**src/rtl/matrix_keypad_scanner_pkg.sv**
```systemverilog
// Shared definitions for the matrix keypad scanner: FSM state encoding
// and the helper used to size codes and counters from the parameters.
package keypad_pkg;

    typedef enum logic [1:0] {
        SCAN,
        DEBOUNCE,
        WAIT_RELEASE
    } state_t;

    // Bits needed to hold values 0..n-1, never less than one bit.
    function automatic int unsigned width_for(input int unsigned n);
        return (n <= 2) ? 1 : $clog2(n);
    endfunction

endpackage

```
**src/rtl/matrix_keypad_scanner_sync_2ff.sv**
```systemverilog
// Two-flop synchronizer for asynchronous level inputs.
module sync_2ff #(
    parameter int unsigned WIDTH = 1
) (
    input  logic             clk,
    input  logic             reset,
    input  logic [WIDTH-1:0] d,
    output logic [WIDTH-1:0] q
);

    logic [WIDTH-1:0] meta;

    always_ff @(posedge clk) begin
        if (reset) begin
            meta <= '0;
            q    <= '0;
        end else begin
            meta <= d;
            q    <= meta;
        end
    end

endmodule

```
**src/rtl/matrix_keypad_scanner.sv**
```systemverilog
// Row-scanning keypad controller: rotates a one-hot row drive, debounces
// press and release of one key at a time, and offers it on a valid/ready port.
module matrix_keypad_scanner
    import keypad_pkg::*;
#(
    parameter int unsigned ROWS            = 4,
    parameter int unsigned COLS            = 4,
    parameter int unsigned SCAN_DIV        = 50000,
    parameter int unsigned DEBOUNCE_CYCLES = 500000
) (
    input  logic                                clk,
    input  logic                                reset,
    input  logic [COLS-1:0]                     col_sense,
    input  logic                                key_ready,
    output logic [ROWS-1:0]                     row_drive,
    output logic [width_for(ROWS*COLS)-1:0]     key_code,
    output logic                                key_valid,
    output logic                                key_overrun
);

    localparam int unsigned CODE_W  = width_for(ROWS * COLS);
    localparam int unsigned ROW_W   = width_for(ROWS);
    localparam int unsigned COL_W   = width_for(COLS);
    localparam int unsigned DWELL_W = width_for(SCAN_DIV);
    localparam int unsigned DEB_W   = width_for(DEBOUNCE_CYCLES);

    localparam logic [ROW_W-1:0]   ROW_LAST   = ROW_W'(ROWS - 1);
    localparam logic [DWELL_W-1:0] DWELL_LAST = DWELL_W'(SCAN_DIV - 1);
    localparam logic [DEB_W-1:0]   DEB_LAST   = DEB_W'(DEBOUNCE_CYCLES - 1);

    logic [COLS-1:0]    col_s;
    state_t             state;
    logic [ROW_W-1:0]   row_idx;
    logic [ROW_W-1:0]   next_row_idx;
    logic [COL_W-1:0]   key_col;
    logic [COL_W-1:0]   low_col;
    logic [DWELL_W-1:0] dwell_cnt;
    logic [DEB_W-1:0]   deb_cnt;
    logic [CODE_W-1:0]  new_code;
    logic               col_hit;

    sync_2ff #(.WIDTH(COLS)) u_sync (
        .clk   (clk),
        .reset (reset),
        .d     (col_sense),
        .q     (col_s)
    );

    always_comb begin
        logic found;
        found   = 1'b0;
        low_col = '0;
        for (int unsigned i = 0; i < COLS; i++) begin
            if (col_s[i] && !found) begin
                low_col = COL_W'(i);
                found   = 1'b1;
            end
        end
    end

    assign next_row_idx = (row_idx == ROW_LAST) ? '0 : row_idx + 1'b1;
    assign col_hit      = col_s[key_col];
    assign new_code     = CODE_W'(int'(row_idx) * int'(COLS) + int'(key_col));

    always_ff @(posedge clk) begin
        if (reset) begin
            state       <= SCAN;
            row_idx     <= '0;
            row_drive   <= ROWS'(1);
            dwell_cnt   <= '0;
            deb_cnt     <= '0;
            key_col     <= '0;
            key_code    <= '0;
            key_valid   <= 1'b0;
            key_overrun <= 1'b0;
        end else begin
            // A load in DEBOUNCE below overrides this clear in the same cycle.
            if (key_valid && key_ready)
                key_valid <= 1'b0;

            case (state)
                SCAN: begin
                    if (dwell_cnt == DWELL_LAST) begin
                        dwell_cnt <= '0;
                        if (|col_s) begin
                            key_col <= low_col;
                            deb_cnt <= '0;
                            state   <= DEBOUNCE;
                        end else begin
                            row_idx   <= next_row_idx;
                            row_drive <= {row_drive[ROWS-2:0], row_drive[ROWS-1]};
                        end
                    end else begin
                        dwell_cnt <= dwell_cnt + 1'b1;
                    end
                end

                DEBOUNCE: begin
                    if (!col_hit) begin
                        deb_cnt   <= '0;
                        state     <= SCAN;
                        row_idx   <= next_row_idx;
                        row_drive <= {row_drive[ROWS-2:0], row_drive[ROWS-1]};
                    end else if (deb_cnt == DEB_LAST) begin
                        deb_cnt <= '0;
                        state   <= WAIT_RELEASE;
                        if (!key_valid || key_ready) begin
                            key_code  <= new_code;
                            key_valid <= 1'b1;
                        end else begin
                            key_overrun <= 1'b1;
                        end
                    end else begin
                        deb_cnt <= deb_cnt + 1'b1;
                    end
                end

                WAIT_RELEASE: begin
                    if (col_hit) begin
                        deb_cnt <= '0;
                    end else if (deb_cnt == DEB_LAST) begin
                        deb_cnt   <= '0;
                        state     <= SCAN;
                        row_idx   <= next_row_idx;
                        row_drive <= {row_drive[ROWS-2:0], row_drive[ROWS-1]};
                    end else begin
                        deb_cnt <= deb_cnt + 1'b1;
                    end
                end

                default: state <= SCAN;
            endcase
        end
    end

endmodule

```
**config.mk**
```make
export PLATFORM = ihp-sg13g2
export DESIGN_NAME = matrix_keypad_scanner
export DESIGN_NICKNAME = d
export VERILOG_FILES = /design/src/rtl/matrix_keypad_scanner_pkg.sv /design/src/rtl/matrix_keypad_scanner_sync_2ff.sv /design/src/rtl/matrix_keypad_scanner.sv
export SDC_FILE = /design/constraint.sdc
export NUM_CORES = 1
export LEC_CHECK = 0
export BUFFER_PORTS_ARGS = -buffer_cell sg13g2_buf_2
export CAP_MARGIN = 20
export CORE_ASPECT_RATIO = 2
export CORE_MARGIN = 20
export CORE_UTILIZATION = 35
export CTS_BUF_LIST = sg13g2_buf_16
export CTS_CLUSTER_SIZE = 6
export DETAILED_ROUTE_END_ITERATION = 12
export PLACE_DENSITY = 0.54
export REMOVE_ABC_BUFFERS = 1
export SYNTH_ARGS = -nofsm -noshare
export SYNTH_HDL_FRONTEND = slang
export SYNTH_HIERARCHICAL = 1
export SYNTH_SLANG_ARGS = --single-unit
export TNS_END_PERCENT = 10
```
**constraint.sdc**
```tcl
create_clock -name clk -period 1.8 [get_ports clk]
set_input_delay 0.09 -clock clk [delete_from_list [all_inputs] [get_ports clk]]
set_output_delay 0.09 -clock clk [all_outputs]
set_load 0.05 [all_outputs]
```
* After elaboration in Yosys (flattened, before gate mapping) *
Index checks and enable logic that the tools add are counted.

storage, ports and cells
  register bits after elaboration = 59
  bits of input ports = 7
  output and inout port bits = 10
  logic and storage cells = 87

operators by class
  $add $sub $neg = 4
  order comparisons = 1
  eq/ne operators = 12
  mux-type cells = 40
  bitwise gates (word level) = 1
  reduce and logical (&&, ||, !) cells = 18

operators with widths
  cell                                                                          number
  19-bit 2-to-1 mux                                                             5
  19-bit case mux with 3 select lines                                           1
  2-bit 2-to-1 mux                                                              14
  4-bit 2-to-1 mux                                                              5
  19-bit by 1-bit adder with 19-bit output, second input constant               1
  19-bit == test, second input constant                                         1
  16-bit by 1-bit adder with 16-bit output, second input constant               1
  16-bit == test, second input constant                                         1
  16-bit 2-to-1 mux                                                             1
  2-bit inequality test, second input constant                                  6
  2-bit case mux with 3 select lines                                            2
  4-bit case mux with 3 select lines                                            1
  1-bit 2-to-1 mux                                                              10
  4-bit AND reduction                                                           2
  3-bit AND reduction                                                           2
  6-bit AND reduction                                                           1
  5-bit AND reduction                                                           1
  4-bit by 2-bit adder with 4-bit output                                        1
  2-bit == test, second input constant                                          2
  1-bit logical AND                                                             4
  1-bit zero test                                                               4
  4-bit OR reduction                                                            1
  2-bit by 3-bit less-than comparator with 1-bit output, second input constant  1
  3-bit inequality test, second input constant                                  1
  other kinds (7)                                                               7

* Logic depth before layout (Yosys ltp) *
Gate-level depths: netlist (run 1).

  word-level depth = 10
  mapped depth = 8

* Modules after synthesis *
The synthesis (run 1) kept the hierarchy.

by module, submodules not included
  module                 instances  cells an instance  area an instance (µm²)
  matrix_keypad_scanner  1          285                4904.2
  sync_2ff               1          17                 471.7

* Least setup slack after synthesis (run 1) *
Ideal clock, no wire load.

  path type = register -> register
  start point = register deb_cnt[0]
  end point = register key_code[2]
  setup time = 0.125 ns
  data arrival time = 1.222 ns
  required time = 1.675 ns
  slack = 0.453 ns
  stages on the path, launching flop included = 8
  path buffers = 1
  clock period less this slack = 1.347 ns
  cells stage by stage = dfrbpq_1 -> and3_2 -> nand3_1 -> or4_1 -> or4_1 -> buf_4 -> mux2_1 -> nor2b_1

on the way
  cells in the longest elaborated chain, start to end = 2

RTL lines
  what                                  RTL line                      source
  start, declared                       matrix_keypad_scanner.sv:38   logic [DEB_W-1:0] deb_cnt;
  start signal, assigned                matrix_keypad_scanner.sv:114  deb_cnt <= deb_cnt + 1'b1;
  start signal, assigned                matrix_keypad_scanner.sv:127  deb_cnt <= deb_cnt + 1'b1;
  19-bit == test                        matrix_keypad_scanner.sv:104  end else if (deb_cnt == DEB_LAST) begin
  4-bit AND reduction (no source line)  n/a
  end signal, assigned                  matrix_keypad_scanner.sv:108  key_code <= new_code;
  end, declared                         matrix_keypad_scanner.sv:16   output logic [width_for(ROWS*COLS)-1:0] key_code,

Every way passes these cells.
A chain may end at the register's enable or synchronous reset.

* Final worst setup path (run 1) *
  start point = register dwell_cnt[11]
  end point = register deb_cnt[1]

on the way
  cells in the longest elaborated chain, start to end = 3

RTL lines
  what                                    RTL line                     source
  start, declared                         matrix_keypad_scanner.sv:37  logic [DWELL_W-1:0] dwell_cnt;
  start signal, assigned                  matrix_keypad_scanner.sv:94  dwell_cnt <= dwell_cnt + 1'b1;
  16-bit == test                          matrix_keypad_scanner.sv:83  if (dwell_cnt == DWELL_LAST) begin
  2-bit inequality test (no source line)  n/a
  3-bit AND reduction (no source line)    n/a

Every way passes these cells.

==> results of run 1 <==
synth_stat cells, types with 3 or more instances:
| library cell | count | area [µm²] |
|---|---|---|
| dfrbpq_1 | 59 | 2890 |
| nor2_1 | 38 | 275.8 |
| xor2_1 | 22 | 319.3 |
| nor2b_1 | 21 | 190.5 |
| nand2_1 | 19 | 137.9 |
| nand4_1 | 19 | 206.8 |
| nand3_1 | 12 | 108.9 |
| a21oi_1 | 10 | 90.72 |
| inv_1 | 10 | 54.43 |
| nand2b_1 | 9 | 81.65 |
| xnor2_1 | 9 | 130.6 |
| and2_1 | 7 | 63.50 |
| o21ai_1 | 7 | 63.50 |
| or2_1 | 7 | 63.50 |
| buf_1 | 5 | 36.29 |
| buf_2 | 4 | 36.29 |
| mux2_1 | 4 | 72.58 |
| nor3_1 | 4 | 36.29 |
| or3_1 | 4 | 50.80 |
| or4_1 | 4 | 58.06 |
| a21o_1 | 3 | 38.10 |
| nor4_1 | 3 | 32.66 |
path summary, 6_finish.rpt:
check                       from              to  depth (start not counted)
hold / removal      col_sense[3]  u_sync/meta[3]                          2
setup / recovery   dwell_cnt[11]      deb_cnt[1]                          8
hold reg to reg   u_sync/meta[0]     u_sync/q[0]                          1
setup reg to reg   dwell_cnt[11]      deb_cnt[1]                          8
per-layer routing:
metal   up-vias  global-route usage [%]  routed length (µm)
Metal1     1217                       -                   -
Metal2      899                   13.74                5345
Metal5        -                       0                   0
Metal3       20                   5.939                2829
Metal4        0                       0                 159
kinds of logic after synthesis:
logic type                synth area share [%]
buffers and inverters                    3.510
and+or+nand+nor                          27.24
AOI/OAI and AO/OA                        4.791
other                                   0.2700
xor gates and xnor gates                 8.370
DFF                                      53.76
muxes                                    2.059
state kept, by name (all words and copies together) (netlist names):
name / cells
deb_cnt: 19
dwell_cnt: 16
key_code: 4
key_col: 2
key_overrun: 1
key_valid: 1
row_drive: 4
row_idx: 2
state: 2
u_sync/meta: 4
u_sync/q: 4
layout make-up:
class	count	area, µm²	share of cell area (%)
clock buffer	17	771.1	11.48
clock inverter	5	27.22	0.4053
inverter	10	54.43	0.8106
multi-input combinational	219	2283	33.99
sequential	59	2890	43.04
tie	59	428.2	6.377
timing repair buffer	32	261.3	3.891
power by group through the flow:
stage               registers [mW]  logic, mW  clock network, mW
floorplan                     1.81     0.0319                  0
global placement              1.81     0.0524                  0
detailed placement            1.81     0.0520                  0
CTS                           1.79     0.0521               1.90
global route                  1.79     0.0609               1.97
finish                        1.80     0.0526               1.87
worst max-delay path, cell delays in order (launching register included):
cell	delay [ps]
dfrbpq_1	220
or4_1	230
nor4_2	220
a21o_1	210
buf_1	160
buf_1	130
nand3_1	110
xor2_1	120
nor2_1	60
through the flow:
stage,hold WS (ps),cell area [µm²],util [%],total power [mW],setup slack [ps]
after global placement,246.0,5917,39.82,1.860,265.2
after floorplan,139.9,5655,-,1.839,249.4
after CTS,4.798,6715,45.19,3.748,235.5
after global routing,0.4756,6715,45.19,3.823,121.5
after detailed placement,244.2,5917,39.82,1.860,243.4
final,28.76,6715,45.19,3.714,228.8
==> impl_metrics.env, run 1 <==
export IMPL_io_buffers=16
export IMPL_power_frac_comb_pct=1.4
export IMPL_post_route_drc_count=0
export IMPL_grt_max_degree=17
export IMPL_cts_root_buf="buf_16"
export IMPL_setup_viol=0
export IMPL_peakVddDrop_v=0.003455
export IMPL_power_share_sequential_pct=48.3
export IMPL_syn_area_um2=5376
export IMPL_synth_flop_cell="dfrbpq_1"
export IMPL_antenna_found_initial=0
export IMPL_wl_per_cell_um=20.78
export IMPL_taps=0
export IMPL_drive_above_1_share_pct=9.975
export IMPL_crit_path_start_kind="register"
export IMPL_critPathMaxFanout=7
export IMPL_cp_required_ps=1890
export IMPL_postSynthAreaPerCell_um2=17.80
export IMPL_p_int_mw=3.174
export IMPL_ctsHoldBuffers=0
export IMPL_cts_htree_levels=4
export IMPL_p_leak_nw=538.4
export IMPL_drt_iter0_drc=98
export IMPL_hp_class="primary input to register"
export IMPL_layout_cells_non_filler=401
export IMPL_swShare_pct=14.52
export IMPL_vias_per_cell=5.327
export IMPL_pin_count=17
export IMPL_r2r_setup_slack_ps=230
export IMPL_power_switching_mw=0.5392
export IMPL_tightestPinTransition_ps=294.9
export IMPL_endpoint_kind="register"
export IMPL_grt_pass1_wl_um=13520
export IMPL_numCtsBuffers=17
export IMPL_firstDrtPassIters=4
export IMPL_clock_latency_ps=210
export IMPL_ant_nets=0
export IMPL_cts_sinks=59
export IMPL_final_nets=405
export IMPL_finalWirelength_um=8334
export IMPL_clkTransAtPathRegs_ps=20
export IMPL_syn2layout_area_growth_pct=24.91
export IMPL_synth_cell_types=37
export IMPL_tritoncts="built"
export IMPL_die_y_um=215.3
export IMPL_critPathArrivalTime_ps=1660
export IMPL_ys_seq_area_share_pct=53.76
export IMPL_rows=45
export IMPL_dp_cells=379
export IMPL_gr_total_overflow=0
export IMPL_die_area_um2=27480
export IMPL_hold_violations=0
export IMPL_rsz0062_at_grt="false"
export IMPL_final_cell_mix="59 x dfrbpq_1, 59 x tiehi, 38 x nor2_1"
export IMPL_p_per_area_nw_per_um2=553.1
export IMPL_timing_final_crit_share_pct=87.29
export IMPL_period_needed_ps=1571
export IMPL_syn_inst=302
export IMPL_relSlewSlack_pct=88.24
export IMPL_cts_resized=0
export IMPL_initial_core_util_pct=36.18
export IMPL_finalMaxSlewViolations=0
export IMPL_num_fill_cells=920
export IMPL_vias=2136
export IMPL_die_w_um=127.6
export IMPL_ys_ff_latch=59
export IMPL_num_antenna_cells=0
export IMPL_maxCapViolCount=0
export IMPL_grt_pass1_vias=2163
export IMPL_skew_ps=4.029
export IMPL_gp_congestion=0.4804
export IMPL_clock_power_share_pct=50.2
export IMPL_max_clock_path_buffers=2
export IMPL_core_area_um2=14860
export IMPL_drv_fanout=1
export IMPL_outcome="complete, but fails checks"
export IMPL_path_class="register to register"
export IMPL_dp_hpwl_um=6378
export IMPL_postCtsSetupBuffers=0
export IMPL_violations="fanout limit"
export IMPL_fmax_ghz=0.6365
export IMPL_fin_setup_tns_ps=0
export IMPL_track_usage_pct=4.685
export IMPL_synth_warnings=4
Note: power is estimated with default switching activity, not from simulation.
==> run 2: changes to the inputs <==
--- a/config.mk
+++ b/config.mk
@@ -13,7 +13,7 @@
 export CTS_BUF_LIST = sg13g2_buf_16
 export CTS_CLUSTER_SIZE = 6
 export DETAILED_ROUTE_END_ITERATION = 12
-export PLACE_DENSITY = 0.54
+export PLACE_DENSITY_LB_ADDON = 0.12
 export REMOVE_ABC_BUFFERS = 1
 export SYNTH_ARGS = -nofsm -noshare
 export SYNTH_HDL_FRONTEND = slang
==> impl_metrics.env, run 2 (synthesis gave the netlist of run 1 again) <==
export IMPL_outcome="complete, but fails checks"
export IMPL_violations="fanout limit"
export IMPL_skew_ps=7.719
export IMPL_fmax_ghz=0.6564
export IMPL_core_area_um2=14860
export IMPL_whs_endpoint="u_sync/meta[3]"
export IMPL_p_leak_nw=541.2
export IMPL_antenna_found_initial=0
export IMPL_reg2reg_from="deb_cnt[0]"
export IMPL_grt_pass1_wl_um=14080
export IMPL_path_class="register to register"
export IMPL_setup_viol=0
export IMPL_post_route_drc_count=0
export IMPL_cts_resized=0
export IMPL_hp_class="primary input to register"
export IMPL_p_total_mw=3.710
export IMPL_relSlewSlack_pct=86.23
export IMPL_drv_fanout=1
export IMPL_drt_iter0_drc=80
export IMPL_fin_setup_tns_ps=0
export IMPL_io_buffers=16
export IMPL_period_needed_ps=1523
export IMPL_p_per_area_nw_per_um2=552.4
export IMPL_clock_latency_ps=210
export IMPL_busiest_layer="Metal2"
export IMPL_rsz0062_at_grt="false"
export IMPL_top_regs="deb_cnt x19, dwell_cnt x16"
export IMPL_critPathMaxFanout=6
export IMPL_hold_path_depth=2
export IMPL_postPlaceCellArea_um2=5919
export IMPL_grtUsagemetal4_pct=0
export IMPL_timing_final_crit_share_pct=84.63
export IMPL_final_nets=405
export IMPL_maxCapViolCount=0
export IMPL_taps=0
export IMPL_clkTransAtPathRegs_ps=20
export IMPL_max_clock_path_buffers=2
export IMPL_grt_pass1_vias=2264
export IMPL_r2r_setup_slack_ps=280
export IMPL_use_metal3_pct=6.044
export IMPL_final_cell_mix="59 x dfrbpq_1, 59 x tiehi, 38 x nor2_1"
export IMPL_track_usage_pct=4.812
export IMPL_min_from="col_sense[3]"
export IMPL_fin_area_um2=6717
export IMPL_finalWirelength_um=8569
export IMPL_wl_per_cell_um=21.37
export IMPL_largest_reg_flops=19
export IMPL_firstDrtPassIters=4
export IMPL_cts_sinks=59
export IMPL_die_w_um=127.6
export IMPL_die_y_um=215.3
export IMPL_r2r_end="key_code[2]"
export IMPL_critPathArrivalTime_ps=1610
export IMPL_gr_total_overflow=0
export IMPL_numCtsBuffers=17
export IMPL_peakVddDrop_v=0.003696
export IMPL_pre_cts_slack_ps=255.6
export IMPL_tightestPinTransition_ps=345.2
export IMPL_vias_per_cell=5.476
export IMPL_regMostFlops="deb_cnt"
export IMPL_pin_count=17
export IMPL_grt_max_degree=17
export IMPL_syn2layout_area_growth_pct=24.94
export IMPL_hold_violations=0
export IMPL_num_antenna_cells=0
export IMPL_r2r_cells=6
export IMPL_endpoint_kind="register"
export IMPL_die_area_um2=27480
export IMPL_cts_htree_levels=4
export IMPL_postCtsSetupBuffers=0
export IMPL_cts_root_buf="buf_16"
export IMPL_ant_nets=0
export IMPL_tritoncts="built"
export IMPL_rows=45
export IMPL_drive_above_1_share_pct=10.22
export IMPL_gr_usage_metal2_pct=14.19
export IMPL_dp_hpwl_um=6560
export IMPL_ctsHoldBuffers=0
export IMPL_num_fill_cells=904
export IMPL_initial_core_util_pct=36.18
export IMPL_finalMaxSlewViolations=0
export IMPL_gp_congestion=0.4816
export IMPL_vias=2196
export IMPL_final_setup_worst_slack_ps=276.6
export IMPL_crit_path_start_kind="register"
export IMPL_cp_required_ps=1880
[run 2: cell count changes in the layout (fill, tap and decap cells not counted)]
cell   previous run  this run
buf_2            16        17
buf_1            16        15
[run 2: routing by layer]
metal   routed length [µm]  vias to the layer above  share of wire (%)
Metal5                   0                        -                  0
Metal4                 115                        0                1.3
Metal3                2911                       32                 34
Metal2                5542                      959                 65
Metal1                   -                     1205                  -
[run 2: how the worst max path moves through the flow]
| stage | depth (start not counted) | slack (ps) | from | end |
|---|---|---|---|---|
| final | 6 | 280 | deb_cnt[0] | key_code[2] |
| after global routing | 7 | 110 | u_sync/q[2] | deb_cnt[4] |
| after CTS | 6 | 240 | deb_cnt[0] | key_code[2] |
| after detailed placement | 6 | 260 | deb_cnt[0] | key_code[2] |
| after global placement | 6 | 290 | deb_cnt[0] | key_code[3] |
| after floorplan | 6 | 250 | dwell_cnt[11] | deb_cnt[16] |
[run 2: area by class of cell]
| cell class | instances | area [µm²] | area share [%] |
|---|---|---|---|
| clock buffer | 17 | 771.1 | 11.48 |
| timing repair buffer | 32 | 263.1 | 3.917 |
| clock inverter | 5 | 27.22 | 0.4052 |
| tie | 59 | 428.2 | 6.375 |
| multi-input combinational | 219 | 2283 | 33.98 |
| inverter | 10 | 54.43 | 0.8104 |
| sequential | 59 | 2890 | 43.03 |
[run 2: worst max-delay path, stage by stage (launching register included)]
cell and delay (ps):
dfrbpq_1 210, and3_2 170, nand3_1 150, or4_1 300, or4_1 310, mux2_1 160
nor2b_1 100
[run 2: power by group]
group	total, mW	internal, mW	switching [mW]
combinational	0.0528	0.0182	0.0345
clock	1.86	1.37	0.495
sequential	1.80	1.79	0.00615
total	3.71	3.17	0.536
[run 2: through the flow]
stage / instances / hold WS [ps] / util [%]
2_1_floorplan: 347 / 139.9 / -
3_3_place_gp: 379 / 244.7 / 39.83
3_5_place_dp: 379 / 245.9 / 39.83
4_1_cts: 401 / 10.03 / 45.20
5_1_grt: 401 / 17.20 / 45.20
6_report: 401 / 31.41 / 45.20
==> run 3: changes to the inputs <==
--- a/config.mk
+++ b/config.mk
@@ -5,6 +5,7 @@
 export SDC_FILE = /design/constraint.sdc
 export NUM_CORES = 1
 export LEC_CHECK = 0
+export ABC_AREA = 1
 export BUFFER_PORTS_ARGS = -buffer_cell sg13g2_buf_2
 export CAP_MARGIN = 20
 export CORE_ASPECT_RATIO = 2
==> constraint.sdc (replaced) <==
create_clock -name clk -period 1.45 [get_ports clk]
set_input_delay 0.0725 -clock clk [delete_from_list [all_inputs] [get_ports clk]]
set_output_delay 0.0725 -clock clk [all_outputs]
set_load 0.05 [all_outputs]
==> impl_metrics.env, run 3 <==
export IMPL_final_cell_mix="68 x inv_1, 59 x dfrbpq_1, 59 x tiehi"
export IMPL_gr_total_overflow=0
export IMPL_top_regs="deb_cnt x19, dwell_cnt x16"
export IMPL_postSynthAreaPerCell_um2=15.06
export IMPL_violations="fanout limit"
export IMPL_synth_top_cell_area_share_pct=55.31
export IMPL_vias_per_cell=5.251
export IMPL_cts_root_buf="buf_16"
export IMPL_clock_latency_ps=210
export IMPL_grt_pass1_vias=2441
export IMPL_syn_area_um2=5225
export IMPL_taps=0
export IMPL_endpoint_kind="register"
export IMPL_peakVddDrop_v=0.006058
export IMPL_maxCapViolCount=0
export IMPL_hold_violations=0
export IMPL_antenna_found_initial=0
export IMPL_final_nets=483
export IMPL_firstDrtPassIters=4
export IMPL_setup_viol=0
export IMPL_track_usage_pct=5.479
export IMPL_layout_commonest_cell="inv_1"
export IMPL_timing_final_crit_share_pct=93.40
export IMPL_synth_flop_cell="dfrbpq_1"
export IMPL_cp_required_ps=1540
export IMPL_ant_nets=0
export IMPL_path_class="register to register"
export IMPL_numCtsBuffers=17
export IMPL_final_core_util_pct=47.75
export IMPL_wl_per_cell_um=19.85
export IMPL_dp_hpwl_um=7507
export IMPL_fmax_ghz=0.7384
export IMPL_pin_count=17
export IMPL_yosys_top_cells_count="64 x inv_1, 59 x dfrbpq_1, 54 x nor2_1"
export IMPL_period_needed_ps=1354
export IMPL_grt_max_degree=17
export IMPL_clkTransAtPathRegs_ps=20
export IMPL_finalWirelength_um=9507
export IMPL_wl_metal3_um=2904
export IMPL_ys_seq_area_share_pct=55.31
export IMPL_crit_path_start_kind="register"
export IMPL_tightestPinTransition_ps=254.9
export IMPL_outcome="complete, but fails checks"
export IMPL_wl_metal2_um=6388
export IMPL_synth_warnings=4
export IMPL_final_setup_worst_slack_ps=95.65
export IMPL_pre_cts_slack_ps=66.73
export IMPL_num_antenna_cells=0
export IMPL_syn_inst=347
export IMPL_skew_ps=7.133
export IMPL_regMostFlops="deb_cnt"
export IMPL_ys_ff_latch=59
export IMPL_synth_top_cells_by_area="dfrbpq_1 55%, nor2_1 7.5%, inv_1 6.7%"
export IMPL_relSlewSlack_pct=89.84
export IMPL_synth_cell_types=28
export IMPL_finalMaxSlewViolations=0
export IMPL_p_per_area_nw_per_um2=660.3
export IMPL_max_clock_path_buffers=2
export IMPL_rsz0062_at_grt="true"
export IMPL_die_w_um=126.4
export IMPL_grt_pass1_wl_um=15600
export IMPL_drt_iter0_drc=134
export IMPL_yosys_area_top_type="dfrbpq_1"
export IMPL_rows=45
export IMPL_critPathArrivalTime_ps=1440
export IMPL_gp_congestion=0.4898
export IMPL_p_leak_nw=509.2
export IMPL_die_area_um2=26900
export IMPL_synth_most_common_cell="inv_1"
export IMPL_cts_sinks=59
export IMPL_io_buffers=16
export IMPL_cts_htree_levels=4
export IMPL_post_route_drc_count=0
export IMPL_vias=2515
export IMPL_wl_metal4_um=214
export IMPL_num_fill_cells=894
export IMPL_core_area_um2=14620
export IMPL_syn2layout_area_growth_pct=33.54
export IMPL_largest_reg_flops=19
export IMPL_critPathMaxFanout=5
export IMPL_drive_above_1_share_pct=13.78
export IMPL_die_y_um=212.8
export IMPL_initial_core_util_pct=35.75
export IMPL_tritoncts="built"
export IMPL_hp_class="primary input to register"
export IMPL_drv_fanout=1
[run 3: cell types whose count changed after synthesis, moves of 14 or more]
cell     before  now
inv_1        10   64
nor3_1        4   27
a21oi_1      10   31
xor2_1       22    1
nor2_1       38   54
nor2b_1      21    7
[run 3: cell families (layout without fill, tap and decap cells)]
| logic type | Yosys count | in the layout | share of synthesized area [%] |
|---|---|---|---|
| simple gates | 164 | 164 | 27.29 |
| compound gates | 50 | 50 | 9.027 |
| other cells | 2 | 59 | 0.2778 |
| buf+inv | 70 | 145 | 7.535 |
| flops | 59 | 59 | 55.31 |
| xor+xnor | 2 | 2 | 0.5556 |
[run 3: repair_timing]
item,in CTS,in global routing
endpoints found under the hold margin,4,0
setup endpoints to repair,0,24
gates resized for setup,0,10
setup buffers,0,4
hold buffers,4,0
[run 3: final timing paths]
check | start | endpoint | slack [ps] | cells past startpoint
worst min register to register | u_sync/meta[3] | u_sync/q[3] | 240 | 2
worst max-delay path | deb_cnt[1] | deb_cnt[18] | 100 | 11
worst max register to register | deb_cnt[1] | deb_cnt[18] | 100 | 11
worst min-delay path | reset | dwell_cnt[2] | 60 | 2
[run 3: cell type report]
cell class	count	area, µm²	area share, %
clock buffers	17	771.1	11.05
clock inverters	5	27.22	0.3900
inverters	66	364.7	5.226
multi-input cells	216	1958	28.06
flip-flops and latches	59	2890	41.42
tie cells	59	428.2	6.136
repair buffers	57	538.9	7.722
[run 3: critical path, cell delays in order (launching register included)]
cell and delay (ps):
dfrbpq_1 200, nand2_2 60, nor2b_2 60, nand3_1 70, buf_2 120, nor2_2 80, nand4_1 120, buf_2 110
nor3_2 130, nand3_1 120, nand2_1 50, nor2b_2 100
[run 3: report_power, final]
group          internal (mW)  switching (mW)
Sequential              2.22         0.00435
Clock                   1.70           0.606
Combinational         0.0270          0.0538
Total                   3.94           0.664
[run 3: layer usage]
layer | part of all wire (%) | vias to the layer above | track usage [%]
Metal1 | - | 1384 | -
Metal2 | 67 | 1071 | 17.18
Metal3 | 31 | 60 | 6.135
Metal4 | 2.3 | 0 | 0
Metal5 | 0 | - | 0
[run 3: stage by stage]
step | TNS (ps) | power [mW] | hold WS, ps | cell area, µm² | cells
global placement | 0 | 2.311 | 215.8 | 6035 | 449
detailed placement | 0 | 2.312 | 218.0 | 6035 | 449
global route | -212.9 | 4.755 | 50.92 | 6978 | 479
CTS | 0 | 4.660 | 51.71 | 6898 | 475
finish | 0 | 4.608 | 63.06 | 6978 | 479
floorplan | 0 | 2.281 | 125.2 | 5608 | 400
